--- config.mk ---
export PLATFORM = ihp-sg13g2
export DESIGN_NAME = cp0
export DESIGN_NICKNAME = d
export VERILOG_FILES = /design/src/rtl/cp0.sv
export SDC_FILE = /design/constraint.sdc
export NUM_CORES = 1
export LEC_CHECK = 0
export ABC_AREA = 0
export BUFFER_PORTS_ARGS = -buffer_cell sg13g2_buf_2
export CAP_MARGIN = 10
export CORE_MARGIN = 18
export CORE_UTILIZATION = 40
export CTS_BUF_LIST = sg13g2_buf_4
export CTS_CLUSTER_SIZE = 5
export DETAILED_ROUTE_END_ITERATION = 6
export GPL_TIMING_DRIVEN = 0
export PLACE_DENSITY = 0.75
export SLEW_MARGIN = 20
export SYNTH_ARGS = -nofsm -noshare
export SYNTH_HDL_FRONTEND = slang
export SYNTH_SLANG_ARGS = --single-unit
--- constraint.sdc ---
create_clock -name clk -period 2 [get_ports clk]
set_input_delay 0 -clock clk [delete_from_list [all_inputs] [get_ports clk]]
set_output_delay 0 -clock clk [all_outputs]
set_load 0.01 [all_outputs]
--- src/rtl/cp0.sv ---
// rtl/cp0.sv - MIPS-style coprocessor 0: SR/Cause/EPC, exception entry and eret
// Optional Count/Compare timer enabled by defining CP0_COUNT_EN.
module cp0 #(
    parameter logic [31:0] EXC_ENTRY = 32'h0000_4180
) (
    input  logic        clk,
    input  logic        reset,
    input  logic        en,
    input  logic [4:0]  cp0_addr,
    input  logic [31:0] cp0_in,
    output logic [31:0] cp0_out,
    input  logic [31:0] vpc,
    input  logic        bd_in,
    input  logic        exc_vld,
    input  logic [4:0]  exc_code,
    input  logic [5:0]  hw_int,
    input  logic        eret,
    output logic        req,
    output logic [31:0] epc_out,
    output logic [31:0] handler_pc
);

    logic [5:0]  sr_im;
    logic        sr_exl;
    logic        sr_ie;
    logic        cause_bd;
    logic [5:0]  cause_ip;
    logic [4:0]  cause_exc;
    logic [31:0] epc;
    logic [5:0]  ip_live;
    logic [5:0]  ip_read;
    logic        int_req;
    logic        wr;

`ifdef CP0_COUNT_EN
    logic [31:0] count;
    logic [31:0] compare;
    logic        timer_pend;

    // The timer shares interrupt line 5 with the external hw_int[5].
    assign ip_live = hw_int | {timer_pend, 5'b0};
    assign ip_read = cause_ip | {timer_pend, 5'b0};
`else
    assign ip_live = hw_int;
    assign ip_read = cause_ip;
`endif

    assign int_req    = (|(ip_live & sr_im)) & sr_ie & ~sr_exl;
    assign req        = int_req | (exc_vld & ~sr_exl);
    assign wr         = en & ~req;
    assign handler_pc = EXC_ENTRY;
    // Forward an mtc0 EPC write so an eret in the same cycle returns to it.
    assign epc_out    = (en && cp0_addr == 5'd14) ? cp0_in : epc;

    always_ff @(posedge clk or negedge reset) begin
        if (!reset) begin
            sr_im     <= '0;
            sr_exl    <= 1'b0;
            sr_ie     <= 1'b0;
            cause_bd  <= 1'b0;
            cause_ip  <= '0;
            cause_exc <= '0;
            epc       <= '0;
        end else begin
            cause_ip <= hw_int;
            if (req) begin
                sr_exl    <= 1'b1;
                cause_bd  <= bd_in;
                epc       <= bd_in ? (vpc - 32'd4) : vpc;
                cause_exc <= int_req ? 5'd0 : exc_code;
            end else begin
                if (eret)
                    sr_exl <= 1'b0;
                if (wr && cp0_addr == 5'd12) begin
                    sr_im  <= cp0_in[15:10];
                    sr_exl <= cp0_in[1];
                    sr_ie  <= cp0_in[0];
                end
                if (wr && cp0_addr == 5'd14)
                    epc <= cp0_in;
            end
        end
    end

`ifdef CP0_COUNT_EN
    always_ff @(posedge clk or negedge reset) begin
        if (!reset) begin
            count      <= '0;
            compare    <= '0;
            timer_pend <= 1'b0;
        end else begin
            if (wr && cp0_addr == 5'd9)
                count <= cp0_in;
            else
                count <= count + 32'd1;
            if (wr && cp0_addr == 5'd11) begin
                compare    <= cp0_in;
                timer_pend <= 1'b0;
            end else if (count == compare) begin
                timer_pend <= 1'b1;
            end
        end
    end
`endif

    always_comb begin
        cp0_out = '0;
        case (cp0_addr)
            5'd12:   cp0_out = {16'b0, sr_im, 8'b0, sr_exl, sr_ie};
            5'd13:   cp0_out = {cause_bd, 15'b0, ip_read, 3'b0, cause_exc, 2'b0};
            5'd14:   cp0_out = epc;
`ifdef CP0_COUNT_EN
            5'd9:    cp0_out = count;
            5'd11:   cp0_out = compare;
`endif
            default: cp0_out = '0;
        endcase
    end

endmodule

--- ihp-sg13g2_excerpts/config.mk ---
# Excerpt of ihp-sg13g2/config.mk
# A value set with ?= is a default, which the design's own settings replace.
export DONT_USE_CELLS += \
sg13g2_lgcp_1 \
sg13g2_sighold \
sg13g2_slgcp_1 \
sg13g2_dfrbp_2
export MIN_ROUTING_LAYER    ?= Metal2
export MAX_ROUTING_LAYER    ?= Metal5
--- ihp-sg13g2_excerpts/tech.lef ---
# Excerpt of ihp-sg13g2/lef/sg13g2_tech.lef
LAYER Metal1
  TYPE ROUTING ;
  DIRECTION HORIZONTAL ;
  PITCH 0.42 ;
  WIDTH 0.16 ;
END Metal1
LAYER Metal2
  TYPE ROUTING ;
  DIRECTION VERTICAL ;
  PITCH 0.48 ;
  WIDTH 0.20 ;
END Metal2
LAYER Metal3
  TYPE ROUTING ;
  DIRECTION HORIZONTAL ;
  PITCH 0.42 ;
  WIDTH 0.20 ;
END Metal3
LAYER Metal4
  TYPE ROUTING ;
  DIRECTION VERTICAL ;
  PITCH 0.48 ;
  WIDTH 0.20 ;
END Metal4
LAYER Metal5
  TYPE ROUTING ;
  DIRECTION HORIZONTAL ;
  PITCH 0.42 ;
  WIDTH 0.20 ;
END Metal5
# Excerpt of ihp-sg13g2/lef/sg13g2_stdcell.lef
SITE CoreSite
  CLASS CORE ;
  SIZE 0.48 BY 3.78 ;
END CoreSite
--- ihp-sg13g2_excerpts/setRC.tcl ---
# Excerpt of ihp-sg13g2/setRC.tcl
# Resistance in kohm and capacitance in pF, per um of wire. Final timing uses extracted values instead.
set_layer_rc -layer Metal2 -resistance 2.53519E-03 -capacitance 1.69121E-04
set_layer_rc -layer Metal3 -resistance 1.54329E-03 -capacitance 1.82832E-04
set_layer_rc -layer Metal4 -resistance 6.31424E-04 -capacitance 1.66454E-04
set_layer_rc -layer Metal5 -resistance 6.84051E-04 -capacitance 8.57431E-05
set_wire_rc -signal -resistance 2.07259E-03 -capacitance 1.73072E-04
set_wire_rc -clock -resistance 2.48603E-03 -capacitance 1.44812E-04
--- ihp-sg13g2_excerpts/cells.lib ---
/* An excerpt, not the whole library; the values are those that the flow read. Cells: for some kinds
   of gate, the type with the most total area after synthesis of run 1. Some cells of the worst
   setup path after layout of run 1 are included. Delay tables are given for some arcs of that path,
   cut to the rows and columns near its slews and loads. Of an arc's conditions, only those that set
   its delay on the path are kept. The other tables are samples, cut to their first index points.
   Everything else is left out. */
/* ihp-sg13g2/lib/sg13g2_stdcell_typ_1p20V_25C.lib */
library (sg13g2_stdcell_typ_1p20V_25C) {
  delay_model : table_lookup;
  capacitive_load_unit (1,pf);
  leakage_power_unit : "1pW";
  time_unit : "1ns";
  voltage_unit : "1V";
  nom_temperature : 25;
  nom_voltage : 1.2;
  operating_conditions (sg13g2_stdcell_typ_1p20V_25C) {
    process : 1;
    temperature : 25;
    voltage : 1.2;
  }
  power_lut_template (POWER_7x7ds1) {
    variable_1 : input_transition_time;
    variable_2 : total_output_net_capacitance;
  }
  lu_table_template (TIMING_DELAY_7x7ds1) {
    variable_1 : input_net_transition;
    variable_2 : total_output_net_capacitance;
  }
  power_lut_template (passive_POWER_7x1ds1) {
    variable_1 : input_transition_time;
  }
  cell (sg13g2_and2_1) {
    area : 9.072;
    cell_leakage_power : 137.61;
    pin (X) {
      direction : "output";
      function : "(A*B)";
      max_capacitance : 0.3;
    }
    pin (A) {
      direction : "input";
      capacitance : 0.00254256;
      rise_capacitance : 0.00254437;
      fall_capacitance : 0.00254074;
    }
    pin (B) {
      direction : "input";
      capacitance : 0.00253612;
      rise_capacitance : 0.0025895;
      fall_capacitance : 0.00248274;
    }
  }
  cell (sg13g2_buf_1) {
    area : 7.2576;
    cell_leakage_power : 110.317;
    pin (X) {
      direction : "output";
      function : "A";
      max_capacitance : 0.3;
    }
    pin (A) {
      direction : "input";
      capacitance : 0.00226339;
      rise_capacitance : 0.00229273;
      fall_capacitance : 0.00223405;
    }
  }
  cell (sg13g2_dfrbpq_1) {
    area : 48.9888;
    cell_leakage_power : 510.516;
    pin (Q) {
      direction : "output";
      function : "IQ";
      max_capacitance : 0.3;
    }
    pin (CLK) {
      direction : "input";
      capacitance : 0.00276968;
      rise_capacitance : 0.00296935;
      fall_capacitance : 0.00253673;
      internal_power () {
        rise_power (passive_POWER_7x1ds1) {
          index_1 ("0.0186, 0.0966, 0.174");
          values ( \
            "0.0110468, 0.0106605, 0.0106869" \
          );
        }
      }
    }
    pin (D) {
      direction : "input";
      capacitance : 0.00141962;
      rise_capacitance : 0.00140953;
      fall_capacitance : 0.00142972;
    }
    pin (RESET_B) {
      direction : "input";
      capacitance : 0.00508666;
      rise_capacitance : 0.00509659;
      fall_capacitance : 0.00507838;
    }
    ff (IQ,IQN) {
      clear : "RESET_B'";
      clocked_on : "CLK";
      next_state : "D";
    }
  }
  cell (sg13g2_dlygate4sd3_1) {
    area : 16.3296;
    pin (X) {
      direction : "output";
      function : "A";
      max_capacitance : 0.3;
      timing () {
        related_pin : "A";
        timing_sense : positive_unate;
        timing_type : combinational;
        cell_rise (TIMING_DELAY_7x7ds1) {
          index_1 ("0.0186, 0.0966, 0.174");
          index_2 ("0.001, 0.0234, 0.039");
          values ( \
            "0.345051, 0.422955, 0.467798", \
            "0.385669, 0.463611, 0.508373", \
            "0.415674, 0.493533, 0.53849" \
          );
        }
      }
    }
    pin (A) {
      direction : "input";
      capacitance : 0.00150175;
      rise_capacitance : 0.00148316;
      fall_capacitance : 0.00152035;
    }
  }
  cell (sg13g2_mux2_1) {
    area : 18.144;
    cell_leakage_power : 246.339;
    pin (X) {
      direction : "output";
      function : "(!S*A0)+(S*A1)";
      max_capacitance : 0.3;
      timing () {
        related_pin : "A1";
        timing_sense : positive_unate;
        timing_type : combinational;
        cell_rise (TIMING_DELAY_7x7ds1) {
          index_1 ("0.0186, 0.0966");
          index_2 ("0.001, 0.0234, 0.039");
          values ( \
            "0.0739772, 0.147182, 0.190821", \
            "0.10688, 0.181721, 0.225516" \
          );
        }
      }
      internal_power () {
        related_pin : "S";
        rise_power (POWER_7x7ds1) {
          index_1 ("0.0186, 0.0966");
          index_2 ("0.001, 0.0234, 0.039");
          values ( \
            "0.00907677, 0.00945737, 0.00948487", \
            "0.00898543, 0.00934673, 0.00940513" \
          );
        }
      }
    }
    pin (A0) {
      direction : "input";
      capacitance : 0.00278055;
      rise_capacitance : 0.00282301;
      fall_capacitance : 0.00273808;
    }
    pin (A1) {
      direction : "input";
      capacitance : 0.00288461;
      rise_capacitance : 0.0029269;
      fall_capacitance : 0.00284232;
    }
    pin (S) {
      direction : "input";
      capacitance : 0.00505031;
      rise_capacitance : 0.00509659;
      fall_capacitance : 0.00500403;
    }
  }
  cell (sg13g2_nand2b_2) {
    area : 14.5152;
    pin (Y) {
      direction : "output";
      function : "!(!A_N*B)";
      max_capacitance : 0.6;
      timing () {
        related_pin : "B";
        timing_sense : negative_unate;
        timing_type : combinational;
        cell_fall (TIMING_DELAY_7x7ds1) {
          index_1 ("0.0186, 0.0966");
          index_2 ("0.001, 0.0468, 0.078");
          values ( \
            "0.0274965, 0.129096, 0.195818", \
            "0.0485484, 0.170376, 0.237851" \
          );
        }
      }
    }
    pin (A_N) {
      direction : "input";
      capacitance : 0.00219968;
      rise_capacitance : 0.00223209;
      fall_capacitance : 0.00216728;
    }
    pin (B) {
      direction : "input";
      capacitance : 0.00561566;
      rise_capacitance : 0.00570838;
      fall_capacitance : 0.00552294;
    }
  }
  cell (sg13g2_nor4_1) {
    area : 10.8864;
    pin (Y) {
      direction : "output";
      function : "!(A+B+C+D)";
      max_capacitance : 0.3;
      timing () {
        related_pin : "B";
        timing_sense : negative_unate;
        timing_type : combinational;
        cell_rise (TIMING_DELAY_7x7ds1) {
          index_1 ("0.0966, 0.174, 0.3294");
          index_2 ("0.001, 0.0234");
          values ( \
            "0.136035, 0.404107", \
            "0.152795, 0.425111", \
            "0.176436, 0.465207" \
          );
        }
      }
    }
    pin (A) {
      direction : "input";
      capacitance : 0.00298675;
      rise_capacitance : 0.0029524;
      fall_capacitance : 0.00302109;
    }
    pin (B) {
      direction : "input";
      capacitance : 0.003003;
      rise_capacitance : 0.00299387;
      fall_capacitance : 0.00301212;
    }
    pin (C) {
      direction : "input";
      capacitance : 0.00297233;
      rise_capacitance : 0.00298617;
      fall_capacitance : 0.00295848;
    }
    pin (D) {
      direction : "input";
      capacitance : 0.00283259;
      rise_capacitance : 0.00292446;
      fall_capacitance : 0.00274073;
    }
  }
  cell (sg13g2_or4_1) {
    area : 14.5152;
    pin (X) {
      direction : "output";
      function : "(A+B+C+D)";
      max_capacitance : 0.3;
      timing () {
        related_pin : "C";
        timing_sense : positive_unate;
        timing_type : combinational;
        cell_fall (TIMING_DELAY_7x7ds1) {
          index_1 ("0.0186, 0.0966");
          index_2 ("0.001, 0.0234");
          values ( \
            "0.166238, 0.252877", \
            "0.191865, 0.279143" \
          );
        }
      }
    }
    pin (A) {
      direction : "input";
      capacitance : 0.00258785;
      rise_capacitance : 0.00260102;
      fall_capacitance : 0.00257468;
    }
    pin (B) {
      direction : "input";
      capacitance : 0.00249715;
      rise_capacitance : 0.00253225;
      fall_capacitance : 0.00246206;
    }
    pin (C) {
      direction : "input";
      capacitance : 0.00246439;
      rise_capacitance : 0.00251537;
      fall_capacitance : 0.00241342;
    }
    pin (D) {
      direction : "input";
      capacitance : 0.00238229;
      rise_capacitance : 0.00248657;
      fall_capacitance : 0.00227801;
    }
  }
  cell (sg13g2_xor2_1) {
    area : 14.5152;
    cell_leakage_power : 184.817;
    pin (X) {
      direction : "output";
      function : "(A^B)";
      max_capacitance : 0.3;
      timing () {
        related_pin : "B";
        timing_sense : positive_unate;
        timing_type : combinational;
        when : "!A";
        cell_rise (TIMING_DELAY_7x7ds1) {
          index_1 ("0.0186, 0.0966, 0.174");
          index_2 ("0.001, 0.0234, 0.039");
          values ( \
            "0.0748588, 0.203347, 0.292217", \
            "0.106176, 0.236836, 0.326459", \
            "0.127468, 0.258204, 0.347816" \
          );
        }
      }
    }
    pin (A) {
      direction : "input";
      capacitance : 0.00574527;
      rise_capacitance : 0.00581365;
      fall_capacitance : 0.00567688;
    }
    pin (B) {
      direction : "input";
      capacitance : 0.00513561;
      rise_capacitance : 0.00521677;
      fall_capacitance : 0.00505445;
    }
  }
}
## The excerpt's cells in the synthesized netlist of run 1

Cells by type:

| cell | count | area of all instances (µm²) |
|---|---|---|
| dfrbpq_1 | 52 | 2547.4 |
| mux2_1 | 62 | 1124.9 |
| xor2_1 | 23 | 333.8 |
| buf_1 | 45 | 326.6 |
| and2_1 | 22 | 199.6 |
| nor4_1 | 13 | 141.5 |
| or4_1 | 4 | 58.1 |
| nand2b_2 | 1 | 14.5 |
| other types (23) | 130 | 1405.5 |
| total | 352 | 6152.0 |

## Cell delays on the worst setup path of the routed design of run 1

Loads are pin plus wire capacitance. Wire resistance can move a delay away from a plain table lookup.

- Kind: input-to-reg
- Input arrival: 0.0000 ns

Arcs:

| cell | arc | edges | input wire delay (ns) | input transition (ns) | fanout | load capacitance (pF) | cell delay (ns) |
|---|---|---|---|---|---|---|---|
| dlygate4sd3_1 | A to X | rise to rise | 0.0000 | 0.0000 | 1 | 0.0039 | 0.3454 |
| buf_2 | A to X | rise to rise | 0.0000 | 0.0376 | 3 | 0.0183 | 0.0917 |
| nand2b_2 | B to Y | rise to fall | 0.0002 | 0.0477 | 5 | 0.0219 | 0.0852 |
| or4_1 | C to X | fall to fall | 0.0001 | 0.0791 | 1 | 0.0045 | 0.1995 |
| buf_4 | A to X | fall to fall | 0.0000 | 0.0457 | 7 | 0.0339 | 0.0980 |
| buf_4 | A to X | fall to fall | 0.0006 | 0.0399 | 3 | 0.0173 | 0.0839 |
| buf_1 | A to X | fall to fall | 0.0001 | 0.0281 | 8 | 0.0445 | 0.1586 |
| nor4_1 | B to Y | fall to rise | 0.0009 | 0.1422 | 1 | 0.0064 | 0.2112 |
| xor2_1 | B to X | rise to rise | 0.0001 | 0.1708 | 1 | 0.0053 | 0.1515 |
| mux2_1 | A1 to X | rise to rise | 0.0000 | 0.0745 | 1 | 0.0031 | 0.1046 |

- Data arrival time: 1.5316 ns
- Required time: 2.1270 ns
- Slack: 0.5953 ns

==> results of run 1 <==
## state kept, by name, indices dropped and copies added (netlist names)
name,flops
epc,32
cause_ip,6
sr_im,6
cause_exc,5
cause_bd,1
sr_exl,1
sr_ie,1
## cells in the final DEF, fill, tap and decap left out, drive strengths merged, types with 3 or more instances in the layout
master       netlist  layout
nand3              8       8
xor2              23      23
nand2              9       9
xnor2              3       3
buf               54     237
dlygate4sd3        0      24
or3                7       7
a22oi             17      17
nor4              13      13
nor2               6       6
dfrbpq            52      52
or4                4       4
tiehi              1       3
mux2              72      72
or2                4       4
nand2b             5       5
o21ai             16      16
tielo              1      29
inv               14      18
and2              22      22
nor3              15      15
## cell usage after synthesis (7+ instances only)
library cell	n	area, um^2
a22oi_1	17	184
and2_1	22	200
buf_1	45	327
dfrbpq_1	52	2550
inv_1	14	76.2
mux2_1	62	1120
mux2_2	10	200
nand2_1	9	65.3
nand3_1	8	72.6
nor3_1	15	136
nor4_1	13	142
o21ai_1	16	145
or3_1	7	88.9
xor2_1	23	334
## final timing paths
kind	end	cells after the start	start	slack (ns)
worst max-delay path	epc[20]	10	bd_in	0.60
worst min-delay path	epc[30]	3	vpc[30]	0.01
worst max register to register	epc[4]	7	sr_im[2]	0.67
worst min register to register	cause_exc[4]	2	cause_exc[4]	0.32
max in group asynchronous	sr_im[5]	4	reset	1.33
min in group asynchronous	epc[31]	2	reset	0.09
## through the flow
step	utilization [%]	worst slack, ns	hold WS [ns]
floorplan	-	0.953	0.0322
global placement	51.8	0.750	0.0989
detailed placement	53.0	0.624	0.0983
CTS	56.5	0.597	0.00112
global route	56.6	0.444	0.00441
finish	56.6	0.595	0.0136
## per-layer routing
| layer | global-route usage [%] | wire (um) | vias to the layer above |
|---|---|---|---|
| Metal5 | 0 | 0 | - |
| Metal4 | 0 | 136 | 0 |
| Metal3 | 13.9 | 7560 | 35 |
| Metal2 | 22.1 | 9220 | 1481 |
| Metal1 | - | - | 1689 |
## power by group through the flow
stage | combinational (uW) | clock (uW) | sequential [uW]
after floorplan | 708 | 0 | 2070
after global placement | 1130 | 0 | 2110
after detailed placement | 1170 | 0 | 2120
after CTS | 1200 | 431 | 2100
after global routing | 1300 | 470 | 2130
final | 1200 | 418 | 2100
## cell type report
| class | count | area [um^2] |
|---|---|---|
| tie | 32 | 232 |
| sequential | 52 | 2550 |
| inverter | 14 | 76.2 |
| fill | 818 | 6470 |
| clock buffer | 9 | 131 |
| timing repair buffer | 198 | 1930 |
| buffer | 54 | 521 |
| clock inverter | 4 | 21.8 |
| multi-input combinational | 230 | 2990 |
## critical path: stages
cell,delay (ns)
dlygate4sd3_1,0.35
buf_2,0.09
nand2b_2,0.09
or4_1,0.20
buf_4,0.10
buf_4,0.08
buf_1,0.16
nor4_1,0.21
xor2_1,0.15
mux2_1,0.10
## logic make-up (layout without fill, tap and decap cells)
group	count (synthesis)	in the layout	share of synthesized area [%]
AOI/OAI and AO/OA	34	34	5.50
xor gates and xnor gates	26	26	6.13
buffers and inverters	68	279	9.70
DFF	52	52	41.4
muxes	72	72	21.5
other	2	32	0.236
and+or+nand+nor	98	98	15.5
==> metrics.yaml, run 1 <==
timing.fmax_ghz: 0.712
rsz0062_at_grt: "no"
cts.hold.buffers_added: 23
drt-total-wl_um: 16900
gp_congestion: 0.581
vdd_ir_drop_max_v: 0.0123
synth_cell_types: 31
worst_pin_slew_ns: 0.407
nNetsFinal: 677
crit_type: "in -> reg"
ys_seq_elements: 52
wire_per_inst_um: 28.5
syn_area_per_cell_um2: 17.5
postRouteAntennaNets: 0
firstDrtPassIters: 4
first_global_vias: 3455
final_cell_count_no_fill: 593
totalPowerFinal_uw: 3720
report.final.hold_viol_count: 0
n_antenna_cell: 0
drive_gt1_share_pct: 30.4
min_path_type: "in -> reg"
initial_core_util_pct: 41.2
clkPwrFrac_pct: 11.3
relSlewSlack_pct: 83.8
cp_max_fo: 8
fanout_violations: 0
maxSlewViolCount: 0
cts_max_level: 3
internal_power_uw: 2820
clkSinkCount: 52
yosys_warnings: 1
p_seq_share_pct: 56.5
drt_iter0_drc: 182
grt_overflow_total: 0
min_period_over_period_pct: 70.2
grt_pass1_wl_um: 25000
grt_usage_pct: 8.78
cp_data_arrival_time_ns: 1.53
p_leak_uw: 0.462
syn-instance-count: 352
numCtsBuffers: 9
ys.flop_type: "dfrbpq_1"
cts_resized: 0
cts_buffer_depth: 2
period_minus_slack_ns: 1.40
place_area_mm2: 0.00790
maxCapViolations: 0
power.density_mw_per_mm2: 440
seq_area_frac_synth_pct: 41.4
combPwrFrac_pct: 32.3
die_area_mm2: 0.0256
fin_skew_ns: 0.00926
cp-end-kind: "flop"
num_rows: 32
tns_ns: 0
outcome: "finished, final reports clean"
antenna_found_initial: 0
cp-start-kind: "input pin"
n_tap_cell: 0
drc: 0
area_growth_syn_to_layout_pct: 37.3
post_cts.repair.setup_buffers: 0
io_pins: 183
portBuffers: 149
path_clk_slew_ns: 0.06
die_h_um: 160
switching_power_uw: 901
hpwl_um: 14000
vias_per_cell: 5.40
dpl.cell_count: 556
grt_max_degree: 9
synth_area_mm2: 0.00615
switching_share_pct: 24.3
fp.coreArea_mm2: 0.0149
via_count: 3205
cts_tree: "done"
fin_area_mm2: 0.00845
setup_viol: 0
crit_required_ns: 2.13
ctsRootBufferMaster: "buf_4"
clock_latency_ns: 0.24
die_width_um: 160
No activity file was read; power rests on OpenSTA's default activity.
==> run 2, diff against run 1 <==
PLACE_DENSITY = 0.78   (was 0.75)
clock period = 1.15 ns   (was 2 ns; I/O delays follow)
==> run 2 against run 1 <==
Clock-buffer cell count unchanged. Clock skew down 0.0010 ns. Design area up 3.1%. Largest power group unchanged. Highest routed layer unchanged.
==> metrics.yaml, run 2 (synthesis results as in run 1) <==
worstPathCellList: "buf_2 > nor3_2 > nand4_1 > buf_2 > buf_1 > nor4_1 > xor2_1 > mux2_1"  # was dlygate4sd3_1 > buf_2 > nand2b_2 > or4_1 > buf_4 > buf_4 > buf_1 > nor4_1 > xor2_1 > mux2_1
report.final.hold_viol_count: 0  # unchanged
via_count: 3348  # was 3205
largest-register: "epc"  # unchanged
clkSinkCount: 52  # unchanged
fin_skew_ns: 0.00822  # was 0.00926 ns
drc: 0  # unchanged
combPwrFrac_pct: 33.6  # was 32.3%
vias_per_cell: 5.52  # was 5.40
die_width_um: 160  # unchanged
timing.fmax_ghz: 0.893
cp_data_arrival_time_ns: 1.24  # was 1.53 ns
grt_max_degree: 9  # unchanged
grt_usage_pct: 9.00  # was 8.78%
clkPwrFrac_pct: 10.7  # was 11.3%
final_cell_count_no_fill: 607  # was 593
cp-start-kind: "input pin"  # unchanged
fanout_violations: 0  # unchanged
tns_ns: 0  # unchanged
crit_path_max_incr_delay_ns: 0.23  # was 0.35 ns
hpwl_um: 14300  # was 14000 um
switching_power_uw: 1580  # was 901 uW
cp_max_fo: 8  # unchanged
first_global_vias: 3520  # was 3455
postRouteAntennaNets: 0  # unchanged
drive_gt1_share_pct: 34.3  # was 30.4%
biggestRegsByFlops: "epc x32, cause_ip x6, sr_im x6"  # unchanged
grt_overflow_total: 0  # unchanged
maxSlewViolCount: 0  # unchanged
antenna_found_initial: 0  # unchanged
grt_pass1_wl_um: 26000  # was 25000 um
outcome: "finished, final reports clean"  # unchanged
crit_type: "in -> reg"  # unchanged
min_period_over_period_pct: 97.4
cts_tree: "done"  # unchanged
num_rows: 32  # unchanged
worst_pin_slew_ns: 0.252  # was 0.407 ns
firstDrtPassIters: 4  # unchanged
p_leak_uw: 0.454  # was 0.462 uW
nNetsFinal: 691  # was 677
area_growth_syn_to_layout_pct: 41.5  # was 37.3%
routed-wl-metal3_um: 7790  # was 7560 um
place_area_mm2: 0.00790  # about the same
gp_congestion: 0.589  # was 0.581
wire_per_inst_um: 29.0  # was 28.5 um
path_clk_slew_ns: 0.05  # was 0.06 ns
n_tap_cell: 0  # unchanged
portBuffers: 149  # unchanged
p_seq_share_pct: 55.7  # was 56.5%
drt-total-wl_um: 17600  # was 16900 um
final_common_cell: "buf_2"  # unchanged
die_h_um: 160  # unchanged
fin_area_mm2: 0.00871  # was 0.00845 mm^2
switching_share_pct: 24.1  # was 24.3%
ctsRootBufferMaster: "buf_4"  # unchanged
ff2ff_path_depth: 8  # was 7
drt_iter0_drc: 202  # was 182
io_pins: 183  # unchanged
critical_path.slowest_cell: "nor4_1"  # was dlygate4sd3_1
clock_latency_ns: 0.23  # was 0.24 ns
cts_buffer_depth: 2  # unchanged
numCtsBuffers: 9  # unchanged
relSlewSlack_pct: 89.9  # was 83.8%
power.density_mw_per_mm2: 755  # was 440 mW/mm^2
min_path_type: "in -> reg"  # unchanged
period_minus_slack_ns: 1.12
n_antenna_cell: 0  # unchanged
cp-end-kind: "flop"  # unchanged
route.metal4.wl_um: 390  # was 136 um
cpMostUsedCell: "buf_2"  # was buf_4
final_cell_mix: "buf_2, buf_1, mux2_1"  # unchanged
internal_power_uw: 4990  # was 2820 uW
largest_register_ffs: 32  # unchanged
rsz0062_at_grt: "yes"  # was no
maxCapViolations: 0  # unchanged
fp.coreArea_mm2: 0.0149  # unchanged
cts_max_level: 3  # unchanged
die_area_mm2: 0.0256  # unchanged
crit_required_ns: 1.27  # was 2.13 ns
drt-metal2-wl_um: 9410  # was 9220 um
vdd_ir_drop_max_v: 0.0118  # was 0.0123 V
dpl.cell_count: 555  # was 556
setup_viol: 0  # unchanged
initial_core_util_pct: 41.2  # unchanged
hold_path_depth: 3  # unchanged
run 2: final cells by class:
type                    count  area [um^2]
fillers                   809         6210
inverters                  14         76.2
repair buffers            213         2110
plain buffers              53          539
tie cells                  32          232
clock buffers               9          131
flip-flops and latches     52         2550
clock inverters             4         21.8
multi-input cells         230         3040
run 2: metal layers:
metal / global-route usage, % / up-vias / part of all wire [%]
Metal5: 0 / - / 0
Metal4: 0 / 0 / 2.2
Metal3: 14.4 / 81 / 44
Metal2: 22.5 / 1549 / 54
Metal1: - / 1718 / -
run 2: repair_timing:
item | in CTS | in global routing
hold buffers | 22 | 1
endpoints found under the hold margin | 22 | 1
setup buffers | 6 | 11
endpoints found under the setup margin | 80 | 83
pin swaps | 5 | 8
resized for setup | 25 | 15
run 2: through the flow:
stage	utilization (%)	hold WS, ns	power, uW	worst slack [ns]
finish	58.4	0.0258	6570	0.0301
global route	58.4	0.0135	6900	-0.0160
floorplan	-	0.0322	4820	0.103
detailed placement	52.9	0.0987	5730	-0.291
global placement	51.8	0.0978	5640	-0.132
CTS	57.3	0.00266	6580	0.00379
run 2: final timing paths:
path	to	startpoint	slack, ns
max	epc[29]	vpc[9]	0.03
min	sr_exl	cp0_in[1]	0.03
max reg2reg	cause_exc[2]	sr_im[5]	0.05
min reg2reg	cause_exc[4]	cause_exc[4]	0.31
max in group asynchronous	cause_ip[4]	reset	0.59
min in group asynchronous	cause_bd	reset	0.16
run 2: power groups by stage:
stage | sequential (uW) | clock, uW | combinational [uW]
after floorplan | 3590 | 0 | 1230
after global placement | 3670 | 0 | 1980
after detailed placement | 3680 | 0 | 2040
after CTS | 3650 | 733 | 2190
after global routing | 3700 | 793 | 2400
final | 3660 | 706 | 2210
run 2: critical path: cells and delay by family:
family,cells,cell delay [ns]
AND/OR/NAND/NOR,3,0.58
buffers and inverters,3,0.37
XOR/XNOR,1,0.17
multiplexers,1,0.12
==> run 3, diff against run 2 <==
PLACE_DENSITY = 0.72   (was 0.78)
==> run 3 against run 2 <==
First-iteration DRC count is 12% higher. Sequential power hardly changed. Clock power is 1% higher. Highest routed layer unchanged. Via count is 2.7% lower. Largest cell class unchanged.
==> metrics.yaml, run 3 (synthesis results as in run 1) <==
clock_latency_ns: 0.23  # about the same
cts_max_level: 3  # unchanged
routed-wl-metal3_um: 7580  # was 7790 um
largest_register_ffs: 32  # unchanged
maxCapViolations: 0  # unchanged
fin_area_mm2: 0.00860  # was 0.00871 mm^2
via_count: 3257  # was 3348
wire_per_inst_um: 29.5  # was 29.0 um
period_minus_slack_ns: 1.12  # about the same
vdd_ir_drop_max_v: 0.0350  # was 0.0118 V
route.metal4.wl_um: 289  # was 390 um
n_tap_cell: 0  # unchanged
drc: 0  # unchanged
cts_tree: "done"  # unchanged
maxSlewViolCount: 0  # unchanged
critical_path.slowest_cell: "nor4_1"  # unchanged
cp-end-kind: "flop"  # unchanged
gp_congestion: 0.558  # was 0.589
initial_core_util_pct: 41.2  # unchanged
outcome: "finished, final reports clean"  # unchanged
hold_ws_ns: 0.0192  # was 0.0258 ns
ctsRootBufferMaster: "buf_4"  # unchanged
drive_gt1_share_pct: 35.0  # was 34.3%
grt_usage_pct: 9.02  # was 9.00%
cp_max_fo: 8  # unchanged
p_leak_uw: 0.462  # was 0.454 uW
grt_pass1_wl_um: 25800  # was 26000 um
crit_path_max_incr_delay_ns: 0.22  # was 0.23 ns
cpMostUsedCell: "buf_2"  # unchanged
final_cell_count_no_fill: 592  # was 607
clkSinkCount: 52  # unchanged
rsz0062_at_grt: "no"  # was yes
postRouteAntennaNets: 0  # unchanged
grt_overflow_total: 0  # unchanged
min_period_over_period_pct: 97.0  # was 97.4%
cts_buffer_depth: 2  # unchanged
vias_per_cell: 5.50  # was 5.52
timing.fmax_ghz: 0.897  # was 0.893 GHz
power.density_mw_per_mm2: 762  # was 755 mW/mm^2
relSlewSlack_pct: 89.5  # was 89.9%
final_common_cell: "buf_2"  # unchanged
dpl.cell_count: 555  # unchanged
min_path_type: "in -> reg"  # unchanged
first_global_vias: 3497  # was 3520
nNetsFinal: 676  # was 691
grt_max_degree: 9  # unchanged
crit_required_ns: 1.26  # was 1.27 ns
numCtsBuffers: 9  # unchanged
num_rows: 32  # unchanged
cp-start-kind: "input pin"  # unchanged
setup_viol: 0  # unchanged
final_cell_mix: "buf_2, mux2_1, buf_1"  # was buf_2, buf_1, mux2_1
cp_data_arrival_time_ns: 1.23  # was 1.24 ns
firstDrtPassIters: 4  # unchanged
fin_skew_ns: 0.00828  # was 0.00822 ns
fp.coreArea_mm2: 0.0149  # unchanged
die_h_um: 160  # unchanged
fanout_violations: 0  # unchanged
num-fill-cells: 791  # was 809
path_clk_slew_ns: 0.05  # about the same
report.final.hold_viol_count: 0  # unchanged
worst_pin_slew_ns: 0.264  # was 0.252 ns
crit_type: "in -> reg"  # unchanged
io_pins: 183  # unchanged
n_antenna_cell: 0  # unchanged
drt_iter0_drc: 226  # was 202
antenna_found_initial: 0  # unchanged
die_area_mm2: 0.0256  # unchanged
drt-metal2-wl_um: 9610  # was 9410 um
path_buf_inv: 3  # unchanged
worstPathCellList: "buf_2 > nor3_1 > nand4_1 > buf_2 > buf_1 > nor4_1 > xor2_1 > mux2_1"  # was buf_2 > nor3_2 > nand4_1 > buf_2 > buf_1 > nor4_1 > xor2_1 > mux2_1
die_width_um: 160  # unchanged
hpwl_um: 14200  # was 14300 um
drt-total-wl_um: 17500  # was 17600 um
portBuffers: 149  # unchanged
biggestRegsByFlops: "epc x32, cause_ip x6, sr_im x6"  # unchanged
area_growth_syn_to_layout_pct: 39.7  # was 41.5%
largest-register: "epc"  # unchanged
cp_top_family: "simple AND/OR/NAND/NOR gates"  # unchanged
place_area_mm2: 0.00790  # unchanged
==> run 3: cell count changes in the layout (fill, tap and decap cells not counted), sizes merged <==
cell / previous run / this run
buf: 252 / 239
dlygate4sd3: 23 / 21
==> run 3: metrics by stage <==
step	setup WS [ns]	util, %	TNS [ns]	total power [uW]
floorplan	0.103	-	0	4820
global route	0.00135	57.6	0	6870
detailed placement	-0.273	52.9	-12.66	5740
CTS	-0.0139	56.9	-0.0790	6550
global placement	-0.144	51.8	-4.56	5650
finish	0.0347	57.6	0	6550
==> run 3: path summary, 6_finish.rpt <==
check / end / depth (start not counted) / startpoint / slack, ns
max in group asynchronous: cause_ip[5] / 5 / reset / 0.19
min in group asynchronous: sr_im[4] / 2 / reset / 0.13
setup reg to reg: sr_im[0] / 6 / sr_im[4] / 0.07
setup / recovery: epc[28] / 8 / vpc[16] / 0.03
hold reg to reg: cause_exc[4] / 2 / cause_exc[4] / 0.31
hold / removal: sr_exl / 3 / eret / 0.02
==> run 3: report_power, final <==
| group | total, uW | internal (uW) | switching (uW) |
|---|---|---|---|
| Clock | 713 | 300 | 413 |
| Sequential | 3660 | 3400 | 257 |
| Combinational | 2180 | 1260 | 919 |
==> run 3: cell type report <==
type | count | area [um^2] | share of cell area [%]
inverter | 14 | 76.2 | 0.886
buffer | 53 | 544 | 6.33
timing repair buffer | 198 | 1980 | 23.1
sequential | 52 | 2550 | 29.7
clock buffer | 9 | 131 | 1.52
multi-input combinational | 230 | 3060 | 35.6
tie | 32 | 232 | 2.70
clock inverter | 4 | 21.8 | 0.253
==> run 3: worst min-delay path: cells and delay by family <==
| kind | cells | cell delay (ns) |
|---|---|---|
| buf+inv | 1 | 0.05 |
| simple gates | 2 | 0.16 |
==> run 3: layer usage <==
metal	track usage [%]	vias up	share of wire (%)
Metal1	-	1681	-
Metal2	23.0	1528	55
Metal3	14.1	48	43
Metal4	0.0531	0	1.7
Metal5	0	-	0
==> run 3: what timing repair did <==
item,CTS,global route
setup endpoints to repair,82,69
resized for setup,19,19
hold buffers,21,0
pin swaps,1,4
hold endpoints to repair,21,0
setup buffers,2,2
